<file path="config.mk">
export PLATFORM = asap7
export DESIGN_NAME = serial_subtractor
export DESIGN_NICKNAME = d
export VERILOG_FILES = /design/src/rtl/serial_subtractor.sv
export SDC_FILE = /design/constraint.sdc
export NUM_CORES = 1
export LEC_CHECK = 0
export ABC_AREA = 1
export BUFFER_PORTS_ARGS = -buffer_cell BUFx2_ASAP7_75t_R
export CORE_UTILIZATION = 52
export CORNER = BC
export DETAILED_ROUTE_END_ITERATION = 7
export MAX_ROUTING_LAYER = M5
export PLACE_DENSITY_LB_ADDON = 0.08
export SYNTH_ARGS = -nofsm -noshare
export SYNTH_HDL_FRONTEND = slang
export SYNTH_SLANG_ARGS = --single-unit
</file>
<file path="constraint.sdc">
# times in ps, capacitances in fF
create_clock -name clk -period 150 [get_ports clk]
set_clock_uncertainty 15 [all_clocks]
set_input_delay 15 -clock clk [delete_from_list [all_inputs] [get_ports clk]]
set_output_delay 15 -clock clk [all_outputs]
set_load 2 [all_outputs]
</file>
<file path="src/rtl/serial_subtractor.sv">
// Bit-serial subtractor: computes a-b LSB first, one bit per clock, and reports
// the difference with unsigned borrow, signed overflow and zero flags.
module serial_subtractor #(
    parameter int unsigned WIDTH = 8
) (
    input  logic             clk,
    input  logic             rst_n,
    input  logic             start,
    input  logic [WIDTH-1:0] a,
    input  logic [WIDTH-1:0] b,
    output logic             busy,
    output logic             done,
    output logic [WIDTH-1:0] diff,
    output logic             borrow,
    output logic             overflow,
    output logic             zero
);

    localparam int unsigned CW = $clog2(WIDTH);
    localparam logic [CW-1:0] LAST_BIT = CW'(WIDTH - 1);

    typedef enum logic [1:0] {
        IDLE,
        SHIFT,
        FINISH
    } state_t;

    state_t           state_q;
    logic [WIDTH-1:0] a_sh_q;
    logic [WIDTH-1:0] b_sh_q;
    logic             a_msb_q;
    logic             b_msb_q;
    logic [WIDTH-1:0] sr_q;
    logic [CW-1:0]    cnt_q;
    logic             bin_q;
    logic             busy_q;
    logic             done_q;
    logic [WIDTH-1:0] diff_q;
    logic             borrow_q;
    logic             overflow_q;
    logic             zero_q;

    logic             a_bit;
    logic             b_bit;
    logic             diff_bit_d;
    logic             bout_d;

    // Operands shift right alongside the result so bit 0 is always the current bit.
    always_comb begin
        a_bit      = a_sh_q[0];
        b_bit      = b_sh_q[0];
        diff_bit_d = a_bit ^ b_bit ^ bin_q;
        bout_d     = (~a_bit & b_bit) | (~(a_bit ^ b_bit) & bin_q);
    end

    always_ff @(posedge clk) begin
        if (!rst_n) begin
            state_q    <= IDLE;
            a_sh_q     <= '0;
            b_sh_q     <= '0;
            a_msb_q    <= 1'b0;
            b_msb_q    <= 1'b0;
            sr_q       <= '0;
            cnt_q      <= '0;
            bin_q      <= 1'b0;
            busy_q     <= 1'b0;
            done_q     <= 1'b0;
            diff_q     <= '0;
            borrow_q   <= 1'b0;
            overflow_q <= 1'b0;
            zero_q     <= 1'b0;
        end else begin
            done_q <= 1'b0;
            unique case (state_q)
                IDLE: begin
                    if (start) begin
                        a_sh_q  <= a;
                        b_sh_q  <= b;
                        a_msb_q <= a[WIDTH-1];
                        b_msb_q <= b[WIDTH-1];
                        sr_q    <= '0;
                        cnt_q   <= '0;
                        bin_q   <= 1'b0;
                        busy_q  <= 1'b1;
                        state_q <= SHIFT;
                    end
                end
                SHIFT: begin
                    sr_q   <= {diff_bit_d, sr_q[WIDTH-1:1]};
                    a_sh_q <= a_sh_q >> 1;
                    b_sh_q <= b_sh_q >> 1;
                    bin_q  <= bout_d;
                    cnt_q  <= cnt_q + 1'b1;
                    if (cnt_q == LAST_BIT) begin
                        state_q <= FINISH;
                    end
                end
                FINISH: begin
                    diff_q     <= sr_q;
                    borrow_q   <= bin_q;
                    overflow_q <= (a_msb_q != b_msb_q) && (sr_q[WIDTH-1] != a_msb_q);
                    zero_q     <= (sr_q == '0);
                    done_q     <= 1'b1;
                    busy_q     <= 1'b0;
                    state_q    <= IDLE;
                end
                default: begin
                    busy_q  <= 1'b0;
                    state_q <= IDLE;
                end
            endcase
        end
    end

    assign busy     = busy_q;
    assign done     = done_q;
    assign diff     = diff_q;
    assign borrow   = borrow_q;
    assign overflow = overflow_q;
    assign zero     = zero_q;

endmodule

</file>
==> results of run 1 <==
==> per-stage QoR <==
step / instances / total power, W / hold slack [ps]
floorplan: 224 / 0.000624 / 0.233
detailed placement: 315 / 0.000658 / 17.0
global placement: 315 / 0.000657 / 17.0
finish: 380 / 0.000896 / 2.01
global route: 380 / 0.000918 / 1.03
CTS: 378 / 0.000892 / 0.554
==> layout make-up <==
class                   count  area, um2
fillers                   287       14.9
multi-input cells         141       14.8
well taps                  54       1.57
inverters                  24       1.14
flip-flops and latches     45       13.2
clock buffers               8      0.583
repair buffers            108       8.98
==> state kept, by name (all words and copies together), names as in the netlist, 2 cells and up <==
register	cells
a_sh_q	8
b_sh_q	8
diff	8
sr_q	8
cnt_q	3
state_q	2
==> synth_stat cells, types with 3 or more instances <==
master / instances
AO21x1: 25
DFFHQNx1: 45
AO22x1: 9
AOI21x1: 45
BUFx3: 5
INVx1: 22
OR2x2: 3
NAND2x1: 11
OA21x2: 4
NOR2x1: 32
AND3x1: 5
BUFx2: 7
==> cells by family after synthesis <==
family                     after synthesis  synth area share
adders and majority gates                1           0.00679
and+or+nand+nor                         54             0.162
buffers and inverters                   38            0.0810
DFF                                     45             0.437
AOI/OAI and AO/OA                       85             0.308
xor gates and xnor gates                 1           0.00534
==> power groups by stage <==
| stage | Sequential [W] | Clock, W | Combinational, W |
|---|---|---|---|
| 2_1_floorplan | 0.000507 | 0 | 0.000118 |
| 3_3_place_gp | 0.000509 | 0 | 0.000149 |
| 3_5_place_dp | 0.000509 | 0 | 0.000149 |
| 4_1_cts | 0.000491 | 0.000216 | 0.000185 |
| 5_1_grt | 0.000493 | 0.000226 | 0.000199 |
| 6_report | 0.000491 | 0.000214 | 0.000191 |
==> layer usage <==
layer	vias to the layer above	global-route usage
M1	935	-
M2	1183	0.163
M3	79	0.156
M4	23	0.0297
M5	0	0.0291
M6	0	-
M7	-	-
==> timing repair <==
| item | CTS | global route |
|---|---|---|
| pin swaps | 6 | 4 |
| setup buffers | 0 | 2 |
| hold endpoints to repair | 23 | 0 |
| gates cloned | 2 | 0 |
| gates resized for setup | 10 | 10 |
| setup endpoints to repair | 21 | 35 |
| hold buffers | 53 | 0 |
==> worst register-to-register path: cells and delay by family, from the launching register on <==
| family | cells | stage delay, ps |
|---|---|---|
| compound gates | 3 | 48 |
| flops | 1 | 50 |
| buf+inv | 2 | 34 |
==> final timing paths <==
kind,from,endpoint,slack [ps],cells past startpoint
min,b[7],b_msb_q,2,5
min reg2reg,diff[5],diff[5],22,1
max reg2reg,state_q[0],a_sh_q[0],-6,5
max,state_q[0],a_sh_q[0],-6,5
==> metrics.md, run 1 <==
| Metric | Value |
|---|---|
| Mapped Nets | around 240 |
| Routed WL per cell | 1.41 um |
| Die Wd | between 9 and 10 um |
| Final Hold Fails | 0 |
| Slowest CP cell | DFFHQNx2 |
| Minimum clock period | 156 ps |
| Placed cell area | 34.8 um2 |
| Sum Neg Setup Slack | -92.2 ps |
| Largest delay share family, worst path | flip-flops |
| Comb pwr share | 0.213 |
| CTS max path bufs | 2 |
| Clk slew on worst S/H paths | between 20 and 30 ps |
| Post-DP HPWL | ~350 um |
| YS warnings | 1 |
| Drt drc | 0 |
| Clock power share | 0.238 |
| GR Overflow Total | 0 |
| Failing checks | setup timing |
| Clk sink count | 45 |
| Core area | 55.1 um2 |
| Die area | just over 90 um2 |
| Count of cell types in the netlist | 21 |
| Vias in the first global route | roughly 2100 |
| Leading area contributor after synthesis | DFFHQNx1 |
| Share of the synthesized area in the top cell type | 0.437 |
| Required time worst endpoint | roughly 170 ps |
| Nets | 345 |
| Sequential share of power | 0.548 |
| Total wire length | around 530 um |
| RSZ-0062 raised after global routing | true |
| PortBufs | 31 |
| Gpl congestion | approximately 0.52 |
| Status | finished with violations |
| Async SR Flop Fraction | 0 |
| N_diodes | 0 |
| DRT iter0 DRCs | 17 |
| Setup ws final | -5.64 ps |
| Area grow syn2layout | 33.9% |
| Vias per inst | just under 6 |
| Pre-CTS WS | -7.88 ps |
| Crit path capture type | flip-flop |
| H-tree Lvls | 2 |
| Wl on M2 | between 200 and 250 um |
| CTS root buffer | BUFx2 |
| Main flop type after synthesis | DFFHQNx1 |
| Slew @ Worst Pin | 43.2 ps |
| Post-synthesis cell count | 224 |
| Synthesized flop and latch total | 45 |
| Max-Cap Viols | 0 |
| Sequential-to-total area share from yosys stat | 0.437 |
| M4 wire len | ~35 um |
| Worst-path fanout max | 10 |
| Slowest cell delay on critical path | a little under 50 ps |
| Int Power | about 0.00064 W |
| Min-Delay Path Class | in2reg |
| DR top layer | M5 |
| Layout cell share with drive strength beyond 1 | 0.423 |
| First-pass GRT wire length | just over 900 um |
| I/O Pins | 32 |
| WP data arrival | approximately 170 ps |
| Max-slew violations | 0 |
| Clock tree from TritonCTS | built |
| Starting Density | 0.545 |
| Final setup fails | 25 |
| Sw Share | 0.282 |
| Initial DRT Pass Iterations | 2 |
| Fin crit share | 1.04 |
| Switching power | 0.000253 W |
| Row Count | 27 |
| Commonest non-fill, non-tap cells in the layout | BUFx2 (92), AOI21x1 (45), DFFHQNx1 (43) |
| Mapped cell area | ~30 um2 |
| PwrDens | 22300 mW/mm2 |
| Worst-Skew Late Latency | around 40 ps |
| Die span in y | roughly 9.6 um |
| M3 wire len | ~260 um |
| VDD IR max | between 0.006 and 0.007 V |
| Worst path bufs/invs | 2 |
| Synth area leaders | DFFHQNx1 (44%), AOI21x1 (17%), NOR2x1 (9.3%) |
| Most common cell after layout, fill and taps aside | BUFx2 |
| FMAX | around 6.4 GHz |
| Fin util | 0.730 |
| Element type at the critical path start | flip-flop |
| Final instance area | ~40 um2 |
| Tot GR Track Use | 0.101 |
| Relative slew slack | 0.865 |
| Crit Path Category | reg2reg |
| Final ANT Viol Nets | 0 |
| Lkg Pwr | roughly 23 nW |
| Total CTS buffers | 5 |
| Largest net degree at the start of global routing | 21 |
| Worst-path cell chain | INVx3 > OAI21x1 > BUFx6f > AO21x1 > AOI21x1 |
| Post-Syn Area per Cell | approximately 0.13 um2 |
| Detailed-route via count | ~2200 |
Power figures use the tool's default switching activity.
==> run 2, diff against run 1 <==
- CORE_UTILIZATION: 52 -> 55
- clock period: 150 -> 180 ps (I/O delays scaled with it)
==> run 2 against run 1 <==
The run now ends clean. Via count fell by 6.7%. Non-clock buffer count fell by 18. Core utilization shrank 2.6 points. Die area shrank 4.3%. Count of clock-buffer cells in the layout decreased by 1. Hold slack is essentially flat. Final cell count fell by 4.7%. Combinational power decreased by 26%. Clock power decreased by 16%. Sequential power fell by 17%. Sequential cell count unchanged. Critical path depth up 2. Critical path type unchanged. Critical endpoint is now b_sh_q[1].
==> metrics.md, run 2 (synthesized netlist as in run 1, its figures left out) <==
| Metric | Value |
|---|---|
| Clock tree from TritonCTS | built |
| Placed cell area | 33.4 um2 |
| Crit path capture type | flip-flop |
| Initial DRT Pass Iterations | 3 |
| Most frequent cell on the critical path | AOI21x1 |
| CTS root buffer | BUFx2 |
| DRT iter0 DRCs | 21 |
| GR Overflow Total | 0 |
| Final setup fails | 0 |
| Most common cell after layout, fill and taps aside | BUFx2 |
| Crit Path Category | reg2reg |
| Worst path bufs/invs | 3 |
| Die span in y | between 9 and 10 um |
| Pre-CTS WS | 18.9 ps |
| VDD IR max | about 0.0043 V |
| Core area | ~54 um2 |
| Drt drc | 0 |
| Minimum clock period | ~180 ps |
| Setup ws final | ~4.6 ps |
| Slowest cell delay on critical path | 44 ps |
| N_diodes | 0 |
| Max-Cap Viols | 0 |
| Slew @ Worst Pin | 58.8 ps |
| FMAX | about 5.7 GHz |
| Nets | 327 |
| Final instance area | between 30 and 40 um2 |
| Slowest CP cell | DFFHQNx1 |
| Required time worst endpoint | 195 ps |
| Post-DP HPWL | about 320 um |
| Gpl congestion | 0.530 |
| Max-slew violations | 0 |
| Vias in the first global route | between 2000 and 2500 |
| Status | complete, no violations |
| Total wire length | 476 um |
| H-tree Lvls | 2 |
| Routed WL per cell | 1.31 um |
| Final Hold Fails | 0 |
| Min-Delay Startpoint | rst_n |
| Die Wd | roughly 9.4 um |
| Layout cell share with drive strength beyond 1 | 0.351 |
| Fin util | 0.704 |
| Area grow syn2layout | 25.4% |
| PortBufs | 31 |
| Total CTS buffers | 5 |
| Sum Neg Setup Slack | 0 ps |
| Final ANT Viol Nets | 0 |
| WP data arrival | ~190 ps |
| Clk slew on worst S/H paths | about 30 ps |
| Tot GR Track Use | 0.0957 |
| Largest net degree at the start of global routing | 31 |
| Worst-path cell chain | INVx2 > NAND2x1 > BUFx6f > NOR2x1 > AOI21x1 > BUFx2 > AOI21x1 |
| Relative slew slack | 0.816 |
| Detailed-route via count | 2072 |
| Die area | 88.2 um2 |
| # Post-CTS Setup Buffers | 0 |
| PwrDens | between 15000 and 20000 mW/mm2 |
| Row Count | 27 |
| Min-Delay Path Class | in2reg |
| Vias per inst | between 5 and 6 |
| I/O Pins | 32 |
| Element type at the critical path start | flip-flop |
| Setup crit start | state_q[0] |
| Largest delay share family, worst path | buffers and inverters |
| Reg2reg start | state_q[0] |
| RSZ-0062 raised after global routing | false |
| Worst-Skew Late Latency | between 30 and 40 ps |
| First-pass GRT wire length | approximately 860 um |
| Starting Density | 0.561 |
| Worst-path fanout max | 30 |
| Lkg Pwr | 20.4 nW |
| Fin crit share | 0.975 |
| Clk sink count | 45 |
| CTS max path bufs | 2 |
| Commonest non-fill, non-tap cells in the layout | BUFx2 (87), AOI21x1 (45), DFFHQNx1 (45) |
## run 2: cell count changes in the layout (fill, tap and decap cells not counted), sizes merged
cell / change
BUF: -19
INV: +1
## run 2: cell type report
class                           count  area (um2)
Tap cell                           54        1.57
Inverter                           24        1.11
Clock inverter                      1      0.0729
Sequential cell                    45        13.1
Clock buffer                        7       0.554
Fill cell                         310        15.9
Timing Repair Buffer               90        6.75
Multi-Input combinational cell    141        14.5
## run 2: metal layers
metal / GRT usage / up-vias / wire, um
M2: 0.155 / 1088 / 190
M6: - / 0 / 0
M4: 0.0293 / 20 / 31
M7: - / - / 0
M5: 0.0224 / 0 / 17
M3: 0.151 / 65 / 237
M1: - / 899 / -
## run 2: where the power goes
part / switching (W) / total [W] / internal [W]
clock network: 0.000119 / 0.000180 / 0.0000613
logic: 0.0000730 / 0.000141 / 0.0000676
registers: 0.0000136 / 0.000409 / 0.000396
total: 0.000206 / 0.000730 / 0.000525
## run 2: repair_timing
item                                    4_1_cts  5_1_grt
hold buffers                                 50        0
endpoints found under the hold margin        24        0
gates resized for setup                       0        0
endpoints found under the setup margin        0        0
## run 2: final timing paths
check	to	slack, ps	cells after the start
worst max-delay path	b_sh_q[1]	5	7
worst min-delay path	cnt_q[1]	2	4
worst max register to register	b_sh_q[1]	5	7
worst min register to register	diff[6]	22	1
## run 2: worst min-delay path, stage by stage
cell,delay (ps)
BUFx2,11
BUFx2,13
BUFx2,16
OA21x2,13
## run 2: stage by stage
| step | cells | total power [W] | hold slack [ps] |
|---|---|---|---|
| detailed placement | 304 | 0.000535 | 20.1 |
| CTS | 362 | 0.000733 | 0.770 |
| global placement | 304 | 0.000534 | 19.9 |
| floorplan | 224 | 0.000519 | 3.23 |
| finish | 362 | 0.000730 | 1.97 |
| global route | 362 | 0.000750 | 0.876 |
==> run 3, diff against run 2 <==
- CORE_MARGIN: default -> 1
- REMOVE_ABC_BUFFERS: default -> 1
- SETUP_SLACK_MARGIN: default -> 5.0
==> run 3 against run 2 <==
Global-route usage up 0.21 points. Worst setup slack better by 6.9 ps. Cell area up 1.0%. Routed wire length up 4.0%. Clock power up 24%. Core utilization up 0.74 points. Critical path depth down 1. Critical endpoint is now b_sh_q[5]. Largest cell class unchanged. Highest routed layer unchanged.
==> metrics.md, run 3 (synthesized netlist as in run 1, its figures left out) <==
| Metric | Value |
|---|---|
| N_diodes | 0 |
| Total CTS buffers | 5 |
| CTS max path bufs | 2 |
| Drt drc | 0 |
| Reg2reg setup slack | between 10 and 15 ps |
| Max-slew violations | 0 |
| Reg2reg start | state_q[1] |
| PwrDens | a little over 20000 mW/mm2 |
| RSZ-0062 raised after global routing | false |
| Vias per inst | between 5 and 6 |
| Initial DRT Pass Iterations | 3 |
| Final Hold Fails | 0 |
| Gpl congestion | 0.538 |
| Minimum clock period | 169 ps |
| Number of fill cells | 310 |
| Vias in the first global route | around 2100 |
| Setup crit start | state_q[1] |
| Relative slew slack | 0.845 |
| First-pass GRT wire length | slightly below 900 um |
| Slowest cell delay on critical path | 57 ps |
| Min-Delay Path Class | in2reg |
| Clock tree from TritonCTS | built |
| Sum Neg Setup Slack | 0 ps |
| DRT iter0 DRCs | 14 |
| Lkg Pwr | around 21 nW |
| Crit path capture type | flip-flop |
| M3 wire len | between 200 and 250 um |
| GR Overflow Total | 0 |
| Placed cell area | about 34 um2 |
| Worst-path fanout max | 10 |
| I/O Pins | 32 |
| Most frequent cell on the critical path | AOI21x1 |
| Crit Path Category | reg2reg |
| M4 wire len | ~30 um |
| R2R cell count | 6 |
| Final instance area | 38.1 um2 |
| Wl on M2 | slightly below 200 um |
| Max-Cap Viols | 0 |
| Worst-Skew Late Latency | 40 ps |
| Reg2reg end | b_sh_q[5] |
| Layout cell share with drive strength beyond 1 | 0.358 |
| Routed WL per cell | approximately 1.4 um |
| Worst-path cell chain | NAND2x1 > BUFx3 > NOR2x1 > AOI21x1 > BUFx2 > AOI21x1 |
| Final setup fails | 0 |
| PortBufs | 31 |
| Clk sink count | 45 |
| Slew @ Worst Pin | approximately 50 ps |
| Commonest non-fill, non-tap cells in the layout | BUFx2 (86), AOI21x1 (45), DFFHQNx1 (44) |
| VDD IR max | between 0.005 and 0.006 V |
| CTS root buffer | BUFx2 |
| FMAX | a little under 6 GHz |
| Slowest CP cell | DFFHQNx2 |
| Total wire length | slightly below 500 um |
| Final ANT Viol Nets | 0 |
| Status | complete, no violations |
| Post-DP HPWL | roughly 330 um |
| FF+latch area | around 13 um2 |
| H-tree Lvls | 2 |
| Starting Density | 0.561 |
| Element type at the critical path start | flip-flop |
| Tot GR Track Use | 0.0978 |
| Setup ws final | around 11 ps |
| Core area | approximately 54 um2 |
| Total power | between 0.0007 and 0.0008 W |
| Detailed-route via count | ~2000 |
| Critical path endpoint | b_sh_q[5] |
| Most common cell after layout, fill and taps aside | BUFx2 |
| Clk slew on worst S/H paths | 30 ps |
| Fin Hold WS | 3.32 ps |
| WP data arrival | 195 ps |
| Required time worst endpoint | approximately 210 ps |
| # Post-CTS Setup Buffers | 0 |
| Die span in y | approximately 9.4 um |
| Nets | ~330 |
| Row Count | 27 |
| Die area | around 88 um2 |
| Area grow syn2layout | 26.7% |
| Die Wd | 9.39 um |
| Area occupied by multi-input gates | roughly 14 um2 |
| Pre-CTS WS | around 15 ps |
| Fin crit share | 0.936 |
| Largest net degree at the start of global routing | 23 |
run 3: cell count changes in the layout (fill, tap and decap cells not counted), sizes merged:
cell / delta
BUF: +3
INV: -1
run 3: repair_timing:
action                                 CTS  global route
setup endpoints to repair                0             5
hold buffers                            50             0
endpoints found under the hold margin   23             0
resized for setup                        0             1
run 3: worst min path at each step:
stage                     startpoint        end  slack (ps)  cells after the start
final                          rst_n   cnt_q[1]           3                      4
after global routing           rst_n   cnt_q[1]           2                      4
after floorplan                rst_n   cnt_q[1]           3                      1
after global placement          a[1]  a_sh_q[1]          20                      3
after CTS                      rst_n   cnt_q[1]           2                      4
after detailed placement        b[3]  b_sh_q[3]          20                      3
run 3: layout make-up:
type / count / share of cell area
well taps: 54 / 0.0414
flip-flops and latches: 45 / 0.345
multi-input cells: 141 / 0.381
inverters: 24 / 0.0291
repair buffers: 92 / 0.182
clock buffers: 8 / 0.0218
run 3: layer usage:
metal | vias up | track usage | share of wire
M7 | - | - | 0
M6 | 0 | - | 0
M4 | 19 | 0.0252 | 0.061
M1 | 903 | - | -
M5 | 0 | 0.0287 | 0.046
M3 | 72 | 0.150 | 0.49
M2 | 1063 | 0.162 | 0.40
run 3: critical path, delay by kind of cell (launching register included):
kind            cells  cell delay, ps
buf+inv             2              42
flops               1              57
simple gates        2              36
compound gates      2              17
run 3: report_power, final:
group	total (W)	switching, W	internal (W)	leakage [nW]
sequential	0.000409	0.0000136	0.000396	7.38
combinational	0.000139	0.0000724	0.0000662	12.8
clock	0.000224	0.000122	0.000102	0.620
total	0.000772	0.000208	0.000564	20.8
run 3: through the flow:
stage	std cells	util
3_5_place_dp	306	0.627
6_report	364	0.711
4_1_cts	364	0.711
5_1_grt	364	0.711
2_1_floorplan	210	-
3_3_place_gp	306	0.627
